### src/rtl/video_mode_pkg.sv
// Video timing modes, pipeline control types and scan-out geometry helpers.
package video_mode_pkg;

  typedef enum logic [1:0] {
    VMODE_640x480p60,
    VMODE_800x600p60,
    VMODE_TEST
  } video_mode_t;

  typedef struct packed {
    int unsigned h_res;
    int unsigned h_fp;
    int unsigned h_sync;
    int unsigned h_bp;
    int unsigned v_res;
    int unsigned v_fp;
    int unsigned v_sync;
    int unsigned v_bp;
    logic        hsync_pos;  // 1: the sync pulse drives the pin high
    logic        vsync_pos;
  } video_timing_t;

  // Control bits that travel alongside a pixel through the read pipeline.
  // All-zero is a blank pixel with both syncs inactive.
  typedef struct packed {
    logic hsync_on;
    logic vsync_on;
    logic active;
    logic first;
  } pix_ctrl_t;

  function automatic video_timing_t mode_timing(video_mode_t mode);
    video_timing_t t;
    case (mode)
      VMODE_800x600p60: t = '{h_res: 800, h_fp: 40, h_sync: 128, h_bp: 88,
                              v_res: 600, v_fp: 1, v_sync: 4, v_bp: 23,
                              hsync_pos: 1'b1, vsync_pos: 1'b1};
      VMODE_TEST:       t = '{h_res: 8, h_fp: 2, h_sync: 2, h_bp: 2,
                              v_res: 4, v_fp: 1, v_sync: 1, v_bp: 1,
                              hsync_pos: 1'b0, vsync_pos: 1'b0};
      default:          t = '{h_res: 640, h_fp: 16, h_sync: 96, h_bp: 48,
                              v_res: 480, v_fp: 10, v_sync: 2, v_bp: 33,
                              hsync_pos: 1'b0, vsync_pos: 1'b0};
    endcase
    return t;
  endfunction

  function automatic int unsigned h_total(video_timing_t t);
    return t.h_res + t.h_fp + t.h_sync + t.h_bp;
  endfunction

  function automatic int unsigned v_total(video_timing_t t);
    return t.v_res + t.v_fp + t.v_sync + t.v_bp;
  endfunction

  function automatic int unsigned fb_width(video_timing_t t, int unsigned scale);
    return t.h_res / scale;
  endfunction

  function automatic int unsigned fb_height(video_timing_t t, int unsigned scale);
    return t.v_res / scale;
  endfunction

endpackage

### src/rtl/video_timing.sv
// Raster counters plus sync, active-region and frame-boundary decode.
module video_timing
  import video_mode_pkg::*;
#(
  parameter video_mode_t VIDEO_MODE = VMODE_640x480p60
) (
  input  logic clk,
  input  logic rstn,
  output logic pix_valid,
  output logic hsync_on,
  output logic vsync_on,
  output logic active,
  output logic first_pixel,
  output logic line_end,
  output logic frame_end
);

  localparam video_timing_t T = mode_timing(VIDEO_MODE);
  localparam int unsigned H_TOTAL  = h_total(T);
  localparam int unsigned V_TOTAL  = v_total(T);
  localparam int unsigned XW       = (H_TOTAL > 1) ? $clog2(H_TOTAL) : 1;
  localparam int unsigned YW       = (V_TOTAL > 1) ? $clog2(V_TOTAL) : 1;
  // One spare bit so bounds equal to the total still compare correctly.
  localparam int unsigned XEW      = XW + 1;
  localparam int unsigned YEW      = YW + 1;
  localparam int unsigned H_RES    = T.h_res;
  localparam int unsigned V_RES    = T.v_res;
  localparam int unsigned HS_START = T.h_res + T.h_fp;
  localparam int unsigned HS_END   = HS_START + T.h_sync;
  localparam int unsigned VS_START = T.v_res + T.v_fp;
  localparam int unsigned VS_END   = VS_START + T.v_sync;

  logic [XW-1:0] x_q, x_d;
  logic [YW-1:0] y_q, y_d;
  logic [XEW-1:0] x_ext;
  logic [YEW-1:0] y_ext;
  // Low for the first edge after reset release so the scan starts at (0,0) there.
  logic run_q;

  assign x_ext     = {1'b0, x_q};
  assign y_ext     = {1'b0, y_q};
  assign pix_valid = run_q;

  // Decode of the current counter position.
  always_comb begin
    line_end    = (x_q == XW'(H_TOTAL - 1));
    frame_end   = line_end && (y_q == YW'(V_TOTAL - 1));
    first_pixel = (x_q == '0) && (y_q == '0);
    hsync_on    = (x_ext >= XEW'(HS_START)) && (x_ext < XEW'(HS_END));
    vsync_on    = (y_ext >= YEW'(VS_START)) && (y_ext < YEW'(VS_END));
    active      = (x_ext < XEW'(H_RES)) && (y_ext < YEW'(V_RES));
  end

  // Next raster position: x wraps into a y step, y wraps at the frame end.
  always_comb begin
    x_d = x_q + XW'(1);
    y_d = y_q;
    if (line_end) begin
      x_d = '0;
      y_d = frame_end ? '0 : y_q + YW'(1);
    end
  end

  // Counter state.
  always_ff @(posedge clk) begin
    if (!rstn) begin
      x_q   <= '0;
      y_q   <= '0;
      run_q <= 1'b0;
    end else begin
      run_q <= 1'b1;
      if (run_q) begin
        x_q <= x_d;
        y_q <= y_d;
      end
    end
  end

endmodule

### src/rtl/display_scanout.sv
// Double-buffered framebuffer scan-out with integer upscaling and a
// latency-matched sync/colour pipeline.
module display_scanout
  import video_mode_pkg::*;
#(
  parameter video_mode_t VIDEO_MODE   = VMODE_640x480p60,
  parameter int          SCALE        = 1,
  parameter int          COLOR_BITS   = 4,
  parameter int          ADDR_WIDTH   = 32,
  parameter int          READ_LATENCY = 1
) (
  input  logic                    clk,
  input  logic                    rstn,
  input  logic                    swap_req,
  output logic                    swap_ack,
  output logic                    active_buffer,
  output logic                    fb_rd_en,
  output logic [ADDR_WIDTH-1:0]   fb_addr,
  input  logic [3*COLOR_BITS-1:0] fb_data,
  output logic                    vga_hsync,
  output logic                    vga_vsync,
  output logic [COLOR_BITS-1:0]   vga_red,
  output logic [COLOR_BITS-1:0]   vga_green,
  output logic [COLOR_BITS-1:0]   vga_blue,
  output logic                    frame_start
);

  localparam video_timing_t T = mode_timing(VIDEO_MODE);
  localparam int unsigned H_RES     = T.h_res;
  localparam int unsigned V_RES     = T.v_res;
  localparam int unsigned FB_W      = fb_width(T, SCALE);
  localparam int unsigned FB_H      = fb_height(T, SCALE);
  localparam int unsigned BUF_WORDS = FB_W * FB_H;
  localparam longint unsigned NEED_WORDS = 2 * longint'(BUF_WORDS);
  localparam logic HS_POS = T.hsync_pos;
  localparam logic VS_POS = T.vsync_pos;

  if (SCALE < 1 || SCALE > 4) begin : g_bad_scale
    $error("display_scanout: SCALE must be in 1..4");
  end
  if (READ_LATENCY < 1 || READ_LATENCY > 4) begin : g_bad_latency
    $error("display_scanout: READ_LATENCY must be in 1..4");
  end
  if ((H_RES % SCALE) != 0 || (V_RES % SCALE) != 0) begin : g_bad_res
    $error("display_scanout: resolution not divisible by SCALE");
  end
  if ((ADDR_WIDTH < 64) && (NEED_WORDS > (64'd1 << ADDR_WIDTH))) begin : g_bad_addr
    $error("display_scanout: two buffers do not fit in ADDR_WIDTH");
  end

  logic pix_valid, tim_hsync, tim_vsync, tim_active, tim_first, line_end, frame_end;

  video_timing #(
    .VIDEO_MODE (VIDEO_MODE)
  ) u_timing (
    .clk         (clk),
    .rstn        (rstn),
    .pix_valid   (pix_valid),
    .hsync_on    (tim_hsync),
    .vsync_on    (tim_vsync),
    .active      (tim_active),
    .first_pixel (tim_first),
    .line_end    (line_end),
    .frame_end   (frame_end)
  );

  // Source-pixel tracking: sub-counters step the source column/line every
  // SCALE pixels, and the line base accumulates FB_W per source line.
  logic [1:0]            sub_x_q, sub_x_d, sub_y_q, sub_y_d;
  logic [ADDR_WIDTH-1:0] src_x_q, src_x_d, line_base_q, line_base_d;
  logic                  active_buffer_q, active_buffer_d;
  logic                  swap_ack_q, swap_ack_d;
  logic                  fb_rd_en_q;
  logic [ADDR_WIDTH-1:0] fb_addr_q, pix_addr, buf_base;
  logic                  fetch, swap_sample;

  // Next source position, mirrored from the raster counter advance.
  always_comb begin
    sub_x_d     = sub_x_q;
    src_x_d     = src_x_q;
    sub_y_d     = sub_y_q;
    line_base_d = line_base_q;
    if (pix_valid) begin
      if (line_end) begin
        sub_x_d = '0;
        src_x_d = '0;
        if (frame_end) begin
          sub_y_d     = '0;
          line_base_d = '0;
        end else if (sub_y_q == 2'(SCALE - 1)) begin
          sub_y_d     = '0;
          line_base_d = line_base_q + ADDR_WIDTH'(FB_W);
        end else begin
          sub_y_d = sub_y_q + 2'd1;
        end
      end else if (sub_x_q == 2'(SCALE - 1)) begin
        sub_x_d = '0;
        src_x_d = src_x_q + ADDR_WIDTH'(1);
      end else begin
        sub_x_d = sub_x_q + 2'd1;
      end
    end
  end

  // Buffer flip is decided only on the last pixel of a frame.
  always_comb begin
    swap_sample     = pix_valid && frame_end;
    swap_ack_d      = swap_sample && swap_req;
    active_buffer_d = active_buffer_q ^ swap_ack_d;
    buf_base        = active_buffer_q ? ADDR_WIDTH'(BUF_WORDS) : '0;
    pix_addr        = buf_base + line_base_q + src_x_q;
    fetch           = pix_valid && tim_active;
  end

  // Source tracking, buffer select and framebuffer request registers.
  always_ff @(posedge clk) begin
    if (!rstn) begin
      sub_x_q         <= '0;
      src_x_q         <= '0;
      sub_y_q         <= '0;
      line_base_q     <= '0;
      active_buffer_q <= 1'b0;
      swap_ack_q      <= 1'b0;
      fb_rd_en_q      <= 1'b0;
      fb_addr_q       <= '0;
    end else begin
      sub_x_q         <= sub_x_d;
      src_x_q         <= src_x_d;
      sub_y_q         <= sub_y_d;
      line_base_q     <= line_base_d;
      active_buffer_q <= active_buffer_d;
      swap_ack_q      <= swap_ack_d;
      fb_rd_en_q      <= fetch;
      if (fetch) begin
        fb_addr_q <= pix_addr;
      end
    end
  end

  // Control pipeline: stage 0 lines up with the read request, stage
  // READ_LATENCY with the returned data.
  pix_ctrl_t ctrl_in, ctrl_out;
  pix_ctrl_t ctrl_q [0:READ_LATENCY];

  // Blank control word unless the counter position is live.
  always_comb begin
    ctrl_in = '0;
    if (pix_valid) begin
      ctrl_in.hsync_on = tim_hsync;
      ctrl_in.vsync_on = tim_vsync;
      ctrl_in.active   = tim_active;
      ctrl_in.first    = tim_first;
    end
    ctrl_out = ctrl_q[READ_LATENCY];
  end

  // Delay line matching the framebuffer read latency.
  always_ff @(posedge clk) begin
    if (!rstn) begin
      for (int i = 0; i <= READ_LATENCY; i++) begin
        ctrl_q[i] <= '0;
      end
    end else begin
      ctrl_q[0] <= ctrl_in;
      for (int i = 1; i <= READ_LATENCY; i++) begin
        ctrl_q[i] <= ctrl_q[i-1];
      end
    end
  end

  logic                  hsync_q, vsync_q, frame_start_q;
  logic [COLOR_BITS-1:0] red_q, green_q, blue_q;

  // Output pin registers; colour is forced to zero outside the active region.
  always_ff @(posedge clk) begin
    if (!rstn) begin
      hsync_q       <= ~HS_POS;
      vsync_q       <= ~VS_POS;
      red_q         <= '0;
      green_q       <= '0;
      blue_q        <= '0;
      frame_start_q <= 1'b0;
    end else begin
      hsync_q       <= ctrl_out.hsync_on ^ ~HS_POS;
      vsync_q       <= ctrl_out.vsync_on ^ ~VS_POS;
      frame_start_q <= ctrl_out.first;
      if (ctrl_out.active) begin
        red_q   <= fb_data[COLOR_BITS-1:0];
        green_q <= fb_data[2*COLOR_BITS-1:COLOR_BITS];
        blue_q  <= fb_data[3*COLOR_BITS-1:2*COLOR_BITS];
      end else begin
        red_q   <= '0;
        green_q <= '0;
        blue_q  <= '0;
      end
    end
  end

  assign swap_ack      = swap_ack_q;
  assign active_buffer = active_buffer_q;
  assign fb_rd_en      = fb_rd_en_q;
  assign fb_addr       = fb_addr_q;
  assign vga_hsync     = hsync_q;
  assign vga_vsync     = vsync_q;
  assign vga_red       = red_q;
  assign vga_green     = green_q;
  assign vga_blue      = blue_q;
  assign frame_start   = frame_start_q;

endmodule
### config.mk
export PLATFORM = ihp-sg13g2
export DESIGN_NAME = display_scanout
export DESIGN_NICKNAME = d
export VERILOG_FILES = /design/src/rtl/video_mode_pkg.sv /design/src/rtl/video_timing.sv /design/src/rtl/display_scanout.sv
export SDC_FILE = /design/constraint.sdc
export NUM_CORES = 1
export LEC_CHECK = 0
export BUFFER_PORTS_ARGS = -buffer_cell sg13g2_buf_2
export CAP_MARGIN = 30
export CORE_MARGIN = 18
export CORE_UTILIZATION = 66
export CTS_CLUSTER_SIZE = 5
export DETAILED_ROUTE_END_ITERATION = 12
export MAX_ROUTING_LAYER = Metal4
export PLACE_DENSITY = 0.88
export SLEW_MARGIN = 20
export SYNTH_ARGS = -nofsm -noshare
export SYNTH_HDL_FRONTEND = slang
export SYNTH_HIERARCHICAL = 1
export SYNTH_SLANG_ARGS = --single-unit
### constraint.sdc
create_clock -name clk -period 4.45 [get_ports clk]
set_input_delay 0 -clock clk [delete_from_list [all_inputs] [get_ports clk]]
set_output_delay 0 -clock clk [all_outputs]
set_load 0.01 [all_outputs]
==> metrics.md, run 1 <==
| Metric | Value |
|---|---|
| Power density over the cells | `175 nW/um^2` |
| Clock transition at path regs | `0.03 ns` |
| Row count | `41` |
| CP arrival | `3.02 ns` |
| Worst Tran Pin Value | `0.427 ns` |
| Die W | `193 um` |
| Post-CTS setup buffers | `0` |
| Hold path startpoint | `fb_data[11]` |
| IO Port Bufs | `64` |
| Remaining antenna violation count after routing | `0` |
| Synth Instances | `1123` |
| Clock Tree Buf Depth | `3` |
| Sum Neg Setup Slack | `0 ns` |
| Total power draw | `3370 uW` |
| P_leak | `0.445 uW` |
| Vias | `8688` |
| Tap Cells | `0` |
| Yosys cell types | `37` |
| CP endpoint kind | `register` |
| Max FO, Critical Path | `7` |
| WL per Instance | `25.1 um` |
| TritonCTS buffer count | `49` |
| Critical R2R Launch | `active_buffer$_SDFF_PN0_` |
| Worst-Skew Late Latency | `0.38 ns` |
| Critical Path Start Type | `register` |
| Setup crit start | `active_buffer$_SDFF_PN0_` |
| Layout cell share with drive strength beyond 1 | `0.0920` |
| RSZ-0062 raised after global routing | `false` |
| Final period util | `0.621` |
| CTS sink count | `140` |
| Final wirelength | `34.4 mm` |
| Die Y | `193 um` |
| Total global routing overflow | `0` |
| Die area | `37200 um^2` |
| H-tree depth | `5` |
| Status | `finished with violations` |
| Vias in the first global route | `8175` |
| Routed vias/inst | `6.34` |
| Yosys top cell area share | `0.422` |
| Top-count cell post-synth | `dfrbpq_1` |
| Violated checks | `fanout limit` |
| Kind of critical path | `register to register` |
| Initial antenna violation count | `0` |
| Nets@finish | `1375` |
| Root Driver | `buf_8` |
| First-pass GRT wire length | `53.8 mm` |
| Starting Density | `0.671` |
| Synthesized cell area | `16300 um^2` |
| Post-layout util | `0.794` |
| Largest net degree at the start of global routing | `17` |
| Post-CTS resize count | `0` |
| Area of the core | `24300 um^2` |
| TritonCTS clock tree | `done` |
| Ports | `65` |
| Post-synthesis area per instance | `14.5 um^2` |
| Tmin final | `2.76 ns` |
| Sequential share of the synthesized area | `0.422` |
| Reg area | `6860 um^2` |
| Yosys Warn Count | `4` |
| Max-fanout violation count | `1` |
| FF+latch count, synth | `140` |
| All-Layer GR Usage | `0.171` |
| Main synth FF type | `dfrbpq_1` |
| Worst Hold Depth | `3` |
| 1st-iter DRT viols | `886` |
| GP Congestion | `0.593` |
| ANT cells | `0` |
| Layout area overhead | `18.4%` |
| Worst r2r path cells | `16` |
| WP data required | `4.70 ns` |
| Worst hold-check path type | `input pin to register` |
| Slew Viols, Final | `0` |
| Max Freq | `0.362 GHz` |
| Relative slew slack | `0.830` |
| Post-synth top area cell | `dfrbpq_1` |
| Clock skew | `0.0167 ns` |
| # setup viols final | `0` |
| Max-Cap Viols | `0` |
| Most frequent cells after synthesis | `dfrbpq_1, nor2_1, nand2_1` |
| DRT Pass-1 Iters | `5` |
| HPWL Detailed | `22.1 mm` |
| Worst vdd ir | `2520 uV` |
| Fillers | `946` |
| Hold Fails Final Rpt | `0` |
| Hold_buf cts | `14` |
| Largest cells by area after synthesis | `dfrbpq_1, nor2_1, a21oi_1, o21ai_1, nand2_1` |
| Post-route DRC | `0` |
| Multi-input logic area | `8270 um^2` |
==> worst max-delay path, stage by stage, from the launching register on <==
cell	delay, ns
dfrbpq_1	0.18
buf_1	0.16
buf_1	0.20
buf_1	0.18
a21o_1	0.15
a21oi_1	0.08
nor3_1	0.16
a22oi_1	0.11
a21o_1	0.13
o21ai_1	0.26
a221oi_1	0.22
or4_1	0.31
nor2_2	0.09
a21o_1	0.09
a221oi_1	0.09
xnor2_1	0.12
a21o_1	0.12
==> routing by layer <==
metal   GRT usage  part of all wire  wire [um]
Metal2      0.334              0.54      18400
Metal5          -                 0          0
Metal4     0.0123             0.081       2800
Metal3      0.167              0.38      13200
==> per-stage QoR <==
stage                     setup WS [ns]  instance area [um^2]  hold WS (ns)  std cells
after global routing               1.52                 19200         0.125       1370
after global placement             1.88                 17400         0.151       1295
after floorplan                    2.21                 17300        0.0322       1261
final                              1.69                 19200         0.152       1370
after detailed placement           1.82                 17400         0.151       1295
after CTS                          1.76                 19200         0.127       1370
==> final timing paths <==
path,end,slack [ns]
min,vga_blue[3]$_SDFF_PN0_,0.15
max,fb_addr[28]$_SDFFE_PN0P_,1.69
max reg2reg,fb_addr[28]$_SDFFE_PN0P_,1.69
min reg2reg,vga_hsync$_SDFF_PN1_,0.25
==> logic make-up (layout without fill, tap and decap cells) <==
| group | Yosys count | after routing | synth area share |
|---|---|---|---|
| other | 2 | 140 | 0.000893 |
| muxes | 14 | 14 | 0.0156 |
| buffers and inverters | 140 | 249 | 0.0690 |
| xor gates and xnor gates | 94 | 94 | 0.0839 |
| DFF | 140 | 140 | 0.422 |
| AOI/OAI and AO/OA | 233 | 233 | 0.139 |
| and+or+nand+nor | 500 | 500 | 0.270 |
==> power breakdown <==
group	total (uW)	switching, uW	internal, uW
clock	1560	487	1070
combinational	84.0	57.7	26.2
sequential	1720	6.22	1720
total	3370	551	2810
==> state kept, by name (all words and copies together), names as in the netlist <==
signal and flops:
active_buffer 1, ctrl_q 8, fb_addr 32, fb_rd_en 1, frame_start 1, line_base_q 25
src_x_q 32, sub_x_q 2, sub_y_q 2, swap_ack 1, u_timing/pix_valid 1, u_timing/x_q 10
u_timing/y_q 10, vga_blue 4, vga_green 4, vga_hsync 1, vga_red 4, vga_vsync 1
==> area by class of cell <==
type,count,area share
Clock buffer,49,0.0781
Inverter,40,0.0113
Sequential cell,140,0.356
Tie cell,140,0.0528
Timing Repair Buffer,148,0.0684
Multi-Input combinational cell,841,0.430
Clock inverter,12,0.00339
==> layout by cell type, fill, tap and decap left out, types with 23 or more instances in the layout <==
| cell | instances |
|---|---|
| nor3_1 | 34 |
| dfrbpq_1 | 140 |
| buf_1 | 70 |
| xnor2_1 | 55 |
| nand2_1 | 116 |
| o21ai_1 | 94 |
| nor2_1 | 125 |
| inv_1 | 52 |
| buf_2 | 64 |
| tiehi | 140 |
| a21oi_1 | 97 |
| nand4_1 | 23 |
| buf_8 | 33 |
| xor2_1 | 39 |
| and2_1 | 50 |
| nand3_1 | 46 |
Note: power is estimated with default switching activity, not from simulation.
==> run 2, diff against run 1 <==
--- a/config.mk
+++ b/config.mk
@@ -8,11 +8,11 @@
 export BUFFER_PORTS_ARGS = -buffer_cell sg13g2_buf_2
 export CAP_MARGIN = 30
 export CORE_MARGIN = 18
-export CORE_UTILIZATION = 66
+export CORE_UTILIZATION = 61
 export CTS_CLUSTER_SIZE = 5
 export DETAILED_ROUTE_END_ITERATION = 12
 export MAX_ROUTING_LAYER = Metal4
-export PLACE_DENSITY = 0.88
+export PLACE_DENSITY = 0.82
 export SLEW_MARGIN = 20
 export SYNTH_ARGS = -nofsm -noshare
 export SYNTH_HDL_FRONTEND = slang
==> constraint.sdc (replaced) <==
create_clock -name clk -period 2.57 [get_ports clk]
set_input_delay 0 -clock clk [delete_from_list [all_inputs] [get_ports clk]]
set_output_delay 0 -clock clk [all_outputs]
set_load 0.01 [all_outputs]
==> run 2 against run 1 <==
Net effect: the flow still finishes with violations (fanout limit); register-to-register slack lost 1.6 ns; global-route usage is 2.6 points lower; largest power group unchanged; largest cell class unchanged; setup slack worse by 1.6 ns; first-iteration DRC count down 36%; highest routed layer unchanged; clock-buffer cell count is the same.
==> metrics.md, run 2 (same netlist as run 1, synthesis figures left out) <==
| Metric | Value |
|---|---|
| Area of the core | `25800 um^2` |
| Largest net degree at the start of global routing | `17` |
| DRT Pass-1 Iters | `5` |
| Max Freq | `0.404 GHz` |
| Worst hold-check path type | `input pin to register` |
| Metal4 WL | `1.60 mm` |
| Clock skew | `0.00961 ns` |
| Metal3 WL | `12.7 mm` |
| Violated checks | `fanout limit` |
| Die W | `199 um` |
| Vias | `8281` |
| Most common cell after layout, fill and taps aside | `tiehi` |
| TritonCTS buffer count | `49` |
| Vias in the first global route | `7968` |
| RSZ-0062 raised after global routing | `true` |
| Initial antenna violation count | `0` |
| CP max stage cell | `a221oi_1` |
| CTS sink count | `140` |
| CP endpoint kind | `register` |
| Wl on Metal2 | `17.2 mm` |
| Clock power frac | `0.461` |
| H-tree depth | `5` |
| Relative slew slack | `0.681` |
| Max stage delay on crit path | `0.29 ns` |
| Max-fanout violation count | `1` |
| Crit-path cells | `buf_4, xnor2_1, xor2_1, xnor2_1, or3_1, a221oi_1, nand2b_2, a221oi_1, or4_1, nand2_2, a21o_1, a221oi_1, xnor2_1, a21o_1` |
| Sequential share of power | `0.515` |
| Status | `finished with violations` |
| Final hold slack | `0.153 ns` |
| Root Driver | `buf_8` |
| All-Layer GR Usage | `0.145` |
| # placed instances | `1309` |
| WP data required | `2.82 ns` |
| Tap Cells | `0` |
| Layout area overhead | `20.3%` |
| IO Port Bufs | `64` |
| Routed vias/inst | `5.91` |
| Design area | `19600 um^2` |
| CP arrival | `2.72 ns` |
| Clock Tree Buf Depth | `3` |
| Internal | `4870 uW` |
| TritonCTS clock tree | `done` |
| Remaining antenna violation count after routing | `0` |
| WL per Instance | `22.5 um` |
| Non-Filler Instances | `1402` |
| Nets@finish | `1407` |
| Net Sw Frac | `0.158` |
| Post-route DRC | `0` |
| First-pass GRT wire length | `49.9 mm` |
| Worst vdd ir | `6810 uV` |
| 1st-iter DRT viols | `570` |
| Layout cell share with drive strength beyond 1 | `0.103` |
| Row count | `42` |
| Clock transition at path regs | `0.03 ns` |
| Worst Tran Pin Value | `0.801 ns` |
| Power density over the cells | `296 nW/um^2` |
| Final wirelength | `31.5 mm` |
| # setup viols final | `0` |
| Combinational power share | `0.024` |
| Leading cell types in the layout, fill and taps excluded | `tiehi, dfrbpq_1, nor2_1` |
| Max FO, Critical Path | `8` |
| Kind of critical path | `register to register` |
| Slew Viols, Final | `0` |
| HPWL Detailed | `22.7 mm` |
| Total global routing overflow | `0` |
| Ports | `65` |
| Die area | `39700 um^2` |
| Worst-Skew Late Latency | `0.37 ns` |
| Post-layout util | `0.757` |
| Max-Cap Viols | `0` |
| Hold Fails Final Rpt | `0` |
| Critical Path Start Type | `register` |
| GP Congestion | `0.570` |
| Final period util | `0.962` |
| Starting Density | `0.630` |
| Tmin final | `2.47 ns` |
| P_leak | `0.515 uW` |
| Die Y | `199 um` |
| Sw power | `917 uW` |
| ANT cells | `0` |
| DP Area | `17600 um^2` |
## run 2: cell count changes in the layout (fill, tap and decap cells not counted), moves of 2 or more
| cell | change |
|---|---|
| a21oi_1 | -3 |
| buf_1 | +21 |
| a21oi_2 | +3 |
| dfrbpq_2 | +2 |
| buf_2 | +8 |
| dfrbpq_1 | -2 |
| buf_4 | +2 |
## run 2: through the flow
step                setup TNS, ns  power (uW)  setup slack [ns]
CTS                             0        5800           0.00274
global placement                0        3120             0.130
global route               -0.134        5940           -0.0611
floorplan                       0        3080             0.326
detailed placement              0        3120            0.0140
finish                          0        5790            0.0972
## run 2: area by class of cell
type,instances,area (um^2)
timing repair buffer,180,1590
multi-input combinational,841,8300
tie,140,1020
clock inverter,12,65.3
fill,1105,6270
clock buffer,49,1500
sequential,140,6860
inverter,40,218
## run 2: power groups by stage
stage               combinational, uW  clock, uW  sequential (uW)
finish                            141       2670             2980
global route                      157       2800             2980
CTS                               135       2690             2980
detailed placement                120          0             3000
global placement                  119          0             3000
floorplan                        80.3          0             3000
## run 2: what timing repair did
item / CTS / global route
setup buffers: 0 / 18
setup endpoints to repair: 0 / 9
gates resized for setup: 0 / 13
endpoints found under the hold margin: 20 / 0
hold buffers: 14 / 0
## run 2: routing by layer
metal / part of all wire / up-vias / global-route usage
Metal1: - / 4311 / -
Metal2: 0.55 / 3696 / 0.276
Metal3: 0.40 / 274 / 0.153
Metal4: 0.051 / 0 / 0.00392
Metal5: 0 / - / -
## run 2: worst max-delay path: cells and delay by family, from the launching register on
family	cells	cell delay, ns
compound gates	5	0.84
flops	1	0.23
xor+xnor	4	0.55
buf+inv	1	0.14
simple gates	4	0.61
## run 2: worst paths after layout
| kind | start | endpoint | slack (ns) | cells after the start |
|---|---|---|---|---|
| worst min-delay path | fb_data[7] | vga_green[3]$_SDFF_PN0_ | 0.15 | 3 |
| worst max-delay path | active_buffer$_SDFF_PN0_ | fb_addr[28]$_SDFFE_PN0P_ | 0.1 | 14 |
| worst max register to register | active_buffer$_SDFF_PN0_ | fb_addr[28]$_SDFFE_PN0P_ | 0.1 | 14 |
| worst min register to register | ctrl_q[0][6]$_SDFF_PN0_ | vga_vsync$_SDFF_PN1_ | 0.24 | 1 |
==> run 3, diff against run 2 <==
--- a/config.mk
+++ b/config.mk
@@ -13,6 +13,7 @@
 export DETAILED_ROUTE_END_ITERATION = 12
 export MAX_ROUTING_LAYER = Metal4
 export PLACE_DENSITY = 0.82
+export REMOVE_ABC_BUFFERS = 1
 export SLEW_MARGIN = 20
 export SYNTH_ARGS = -nofsm -noshare
 export SYNTH_HDL_FRONTEND = slang
==> run 3 against run 2 <==
Net effect: the run still ends with fanout limit unresolved; critical path depth is the same; largest cell class unchanged; hold slack lost 0.0022 ns; critical path type unchanged; cell count increased by 0.57%; fmax grew 1.0%; flip-flop and latch count is the same; clock skew grew 0.0047 ns; clock-buffer cell count is the same.
==> metrics.md, run 3 (same netlist as run 1, synthesis figures left out) <==
| Metric | Value |
|---|---|
| Final wirelength | `32.0 mm` |
| Clock transition at path regs | `0.03 ns` |
| Worst Tran Pin Value | `0.348 ns` |
| DRT Pass-1 Iters | `5` |
| Hold path startpoint | `fb_data[3]` |
| Sum Neg Setup Slack | `0 ns` |
| 1st-iter DRT viols | `632` |
| Clock skew | `0.0143 ns` |
| TritonCTS clock tree | `done` |
| HPWL Detailed | `22.5 mm` |
| Fin worst setup slack | `0.123 ns` |
| Worst r2r path cells | `14` |
| Power density over the cells | `296 nW/um^2` |
| Worst-Skew Late Latency | `0.38 ns` |
| Max stage delay on crit path | `0.31 ns` |
| Ports | `65` |
| Critical Path Start Type | `register` |
| Vias | `8405` |
| Metal4 WL | `1.86 mm` |
| Worst Setup Slack post-DPL | `0.0938 ns` |
| Hold Fails Final Rpt | `0` |
| Status | `finished with violations` |
| ANT cells | `0` |
| RSZ-0062 raised after global routing | `true` |
| Kind of critical path | `register to register` |
| Vias in the first global route | `8155` |
| P_leak | `0.509 uW` |
| Die area | `39700 um^2` |
| Tmin final | `2.45 ns` |
| Starting Density | `0.630` |
| Routed vias/inst | `5.96` |
| Nets@finish | `1415` |
| CP arrival | `2.69 ns` |
| Family with the most delay on the worst path | `simple AND/OR/NAND/NOR gates` |
| Sum of buffers and inverters on the critical path | `1` |
| Non-Filler Instances | `1410` |
| Post-layout util | `0.760` |
| Area of the core | `25800 um^2` |
| Row count | `42` |
| CP Depth | `14` |
| WP data required | `2.81 ns` |
| Final period util | `0.952` |
| Die W | `199 um` |
| Die Y | `199 um` |
| Metal3 WL | `12.9 mm` |
| Clock Tree Buf Depth | `3` |
| Total global routing overflow | `0` |
| Max-Cap Viols | `0` |
| Initial antenna violation count | `0` |
| Layout cell share with drive strength beyond 1 | `0.101` |
| Largest net degree at the start of global routing | `17` |
| Slew Viols, Final | `0` |
| CTS sink count | `140` |
| Violated checks | `fanout limit` |
| Most used cell, CP | `nor3_2` |
| WL per Instance | `22.7 um` |
| Crit-path cells | `nand4_1, or4_1, nor3_2, nand2_2, nor3_2, nand3_1, buf_4, nor2_2, and2_2, and4_1, and3_1, o21ai_1, a21oi_1, nor2_1` |
| TritonCTS buffer count | `49` |
| Worst Hold Depth | `3` |
| Worst vdd ir | `6390 uV` |
| # setup viols final | `0` |
| Max FO, Critical Path | `6` |
| CP endpoint kind | `register` |
| First-pass GRT wire length | `51.4 mm` |
| Max Freq | `0.409 GHz` |
| IO Port Bufs | `64` |
| Relative slew slack | `0.861` |
| Most common cell after layout, fill and taps aside | `tiehi` |
| Total power draw | `5800 uW` |
| Tap Cells | `0` |
| CP max stage cell | `or4_1` |
| H-tree depth | `5` |
| Layout area overhead | `20.7%` |
| Post-route DRC | `0` |
| Max-fanout violation count | `1` |
| Setup crit start | `src_x_q[8]$_SDFFE_PN0P_` |
| # placed instances | `1319` |
| Root Driver | `buf_8` |
| Leading cell types in the layout, fill and taps excluded | `tiehi, dfrbpq_1, nor2_1` |
| All-Layer GR Usage | `0.150` |
| Critical R2R Launch | `src_x_q[8]$_SDFFE_PN0P_` |
| Remaining antenna violation count after routing | `0` |
| GP Congestion | `0.598` |
| Worst hold-check path type | `input pin to register` |
| Wl on Metal2 | `17.2 mm` |
run 3: worst paths after layout:
kind	to	slack [ns]
worst max register to register	src_x_q[30]$_SDFFE_PN0P_	0.12
worst min-delay path	vga_red[3]$_SDFF_PN0_	0.15
worst max-delay path	src_x_q[30]$_SDFFE_PN0P_	0.12
worst min register to register	vga_vsync$_SDFF_PN1_	0.25
run 3: cell type report:
type	instances	area, um^2
inverter	40	218
clock inverter	12	65.3
sequential	140	6860
fill	1128	6200
timing repair buffer	188	1650
multi-input combinational	841	8310
tie	140	1020
clock buffer	49	1500
run 3: layer usage:
layer   track usage  part of all wire  up-vias
Metal1            -                 -     4325
Metal2        0.286              0.54     3748
Metal3        0.159              0.40      332
Metal4      0.00302             0.058        0
Metal5            -                 0        -
run 3: per-stage QoR:
stage	hold slack [ns]	area, um^2
floorplan	0.0322	16400
global placement	0.150	17600
detailed placement	0.151	17600
CTS	0.124	19400
global route	0.124	19600
finish	0.150	19600
run 3: power breakdown:
part / switching (uW) / internal [uW] / total (uW)
clock: 819 / 1860 / 2680
sequential: 11.0 / 2970 / 2980
combinational: 96.4 / 46.1 / 143
total: 926 / 4870 / 5800
run 3: timing repair:
item | CTS | global route
setup buffers | 0 | 16
hold buffers | 14 | 0
endpoints found under the hold margin | 16 | 0
endpoints found under the setup margin | 0 | 10
gates resized for setup | 0 | 12
run 3: tightest hold or removal path: cells and delay by family:
family	cells	cell delay, ns
buffers and inverters	2	0.43
AND/OR/NAND/NOR	1	0.06
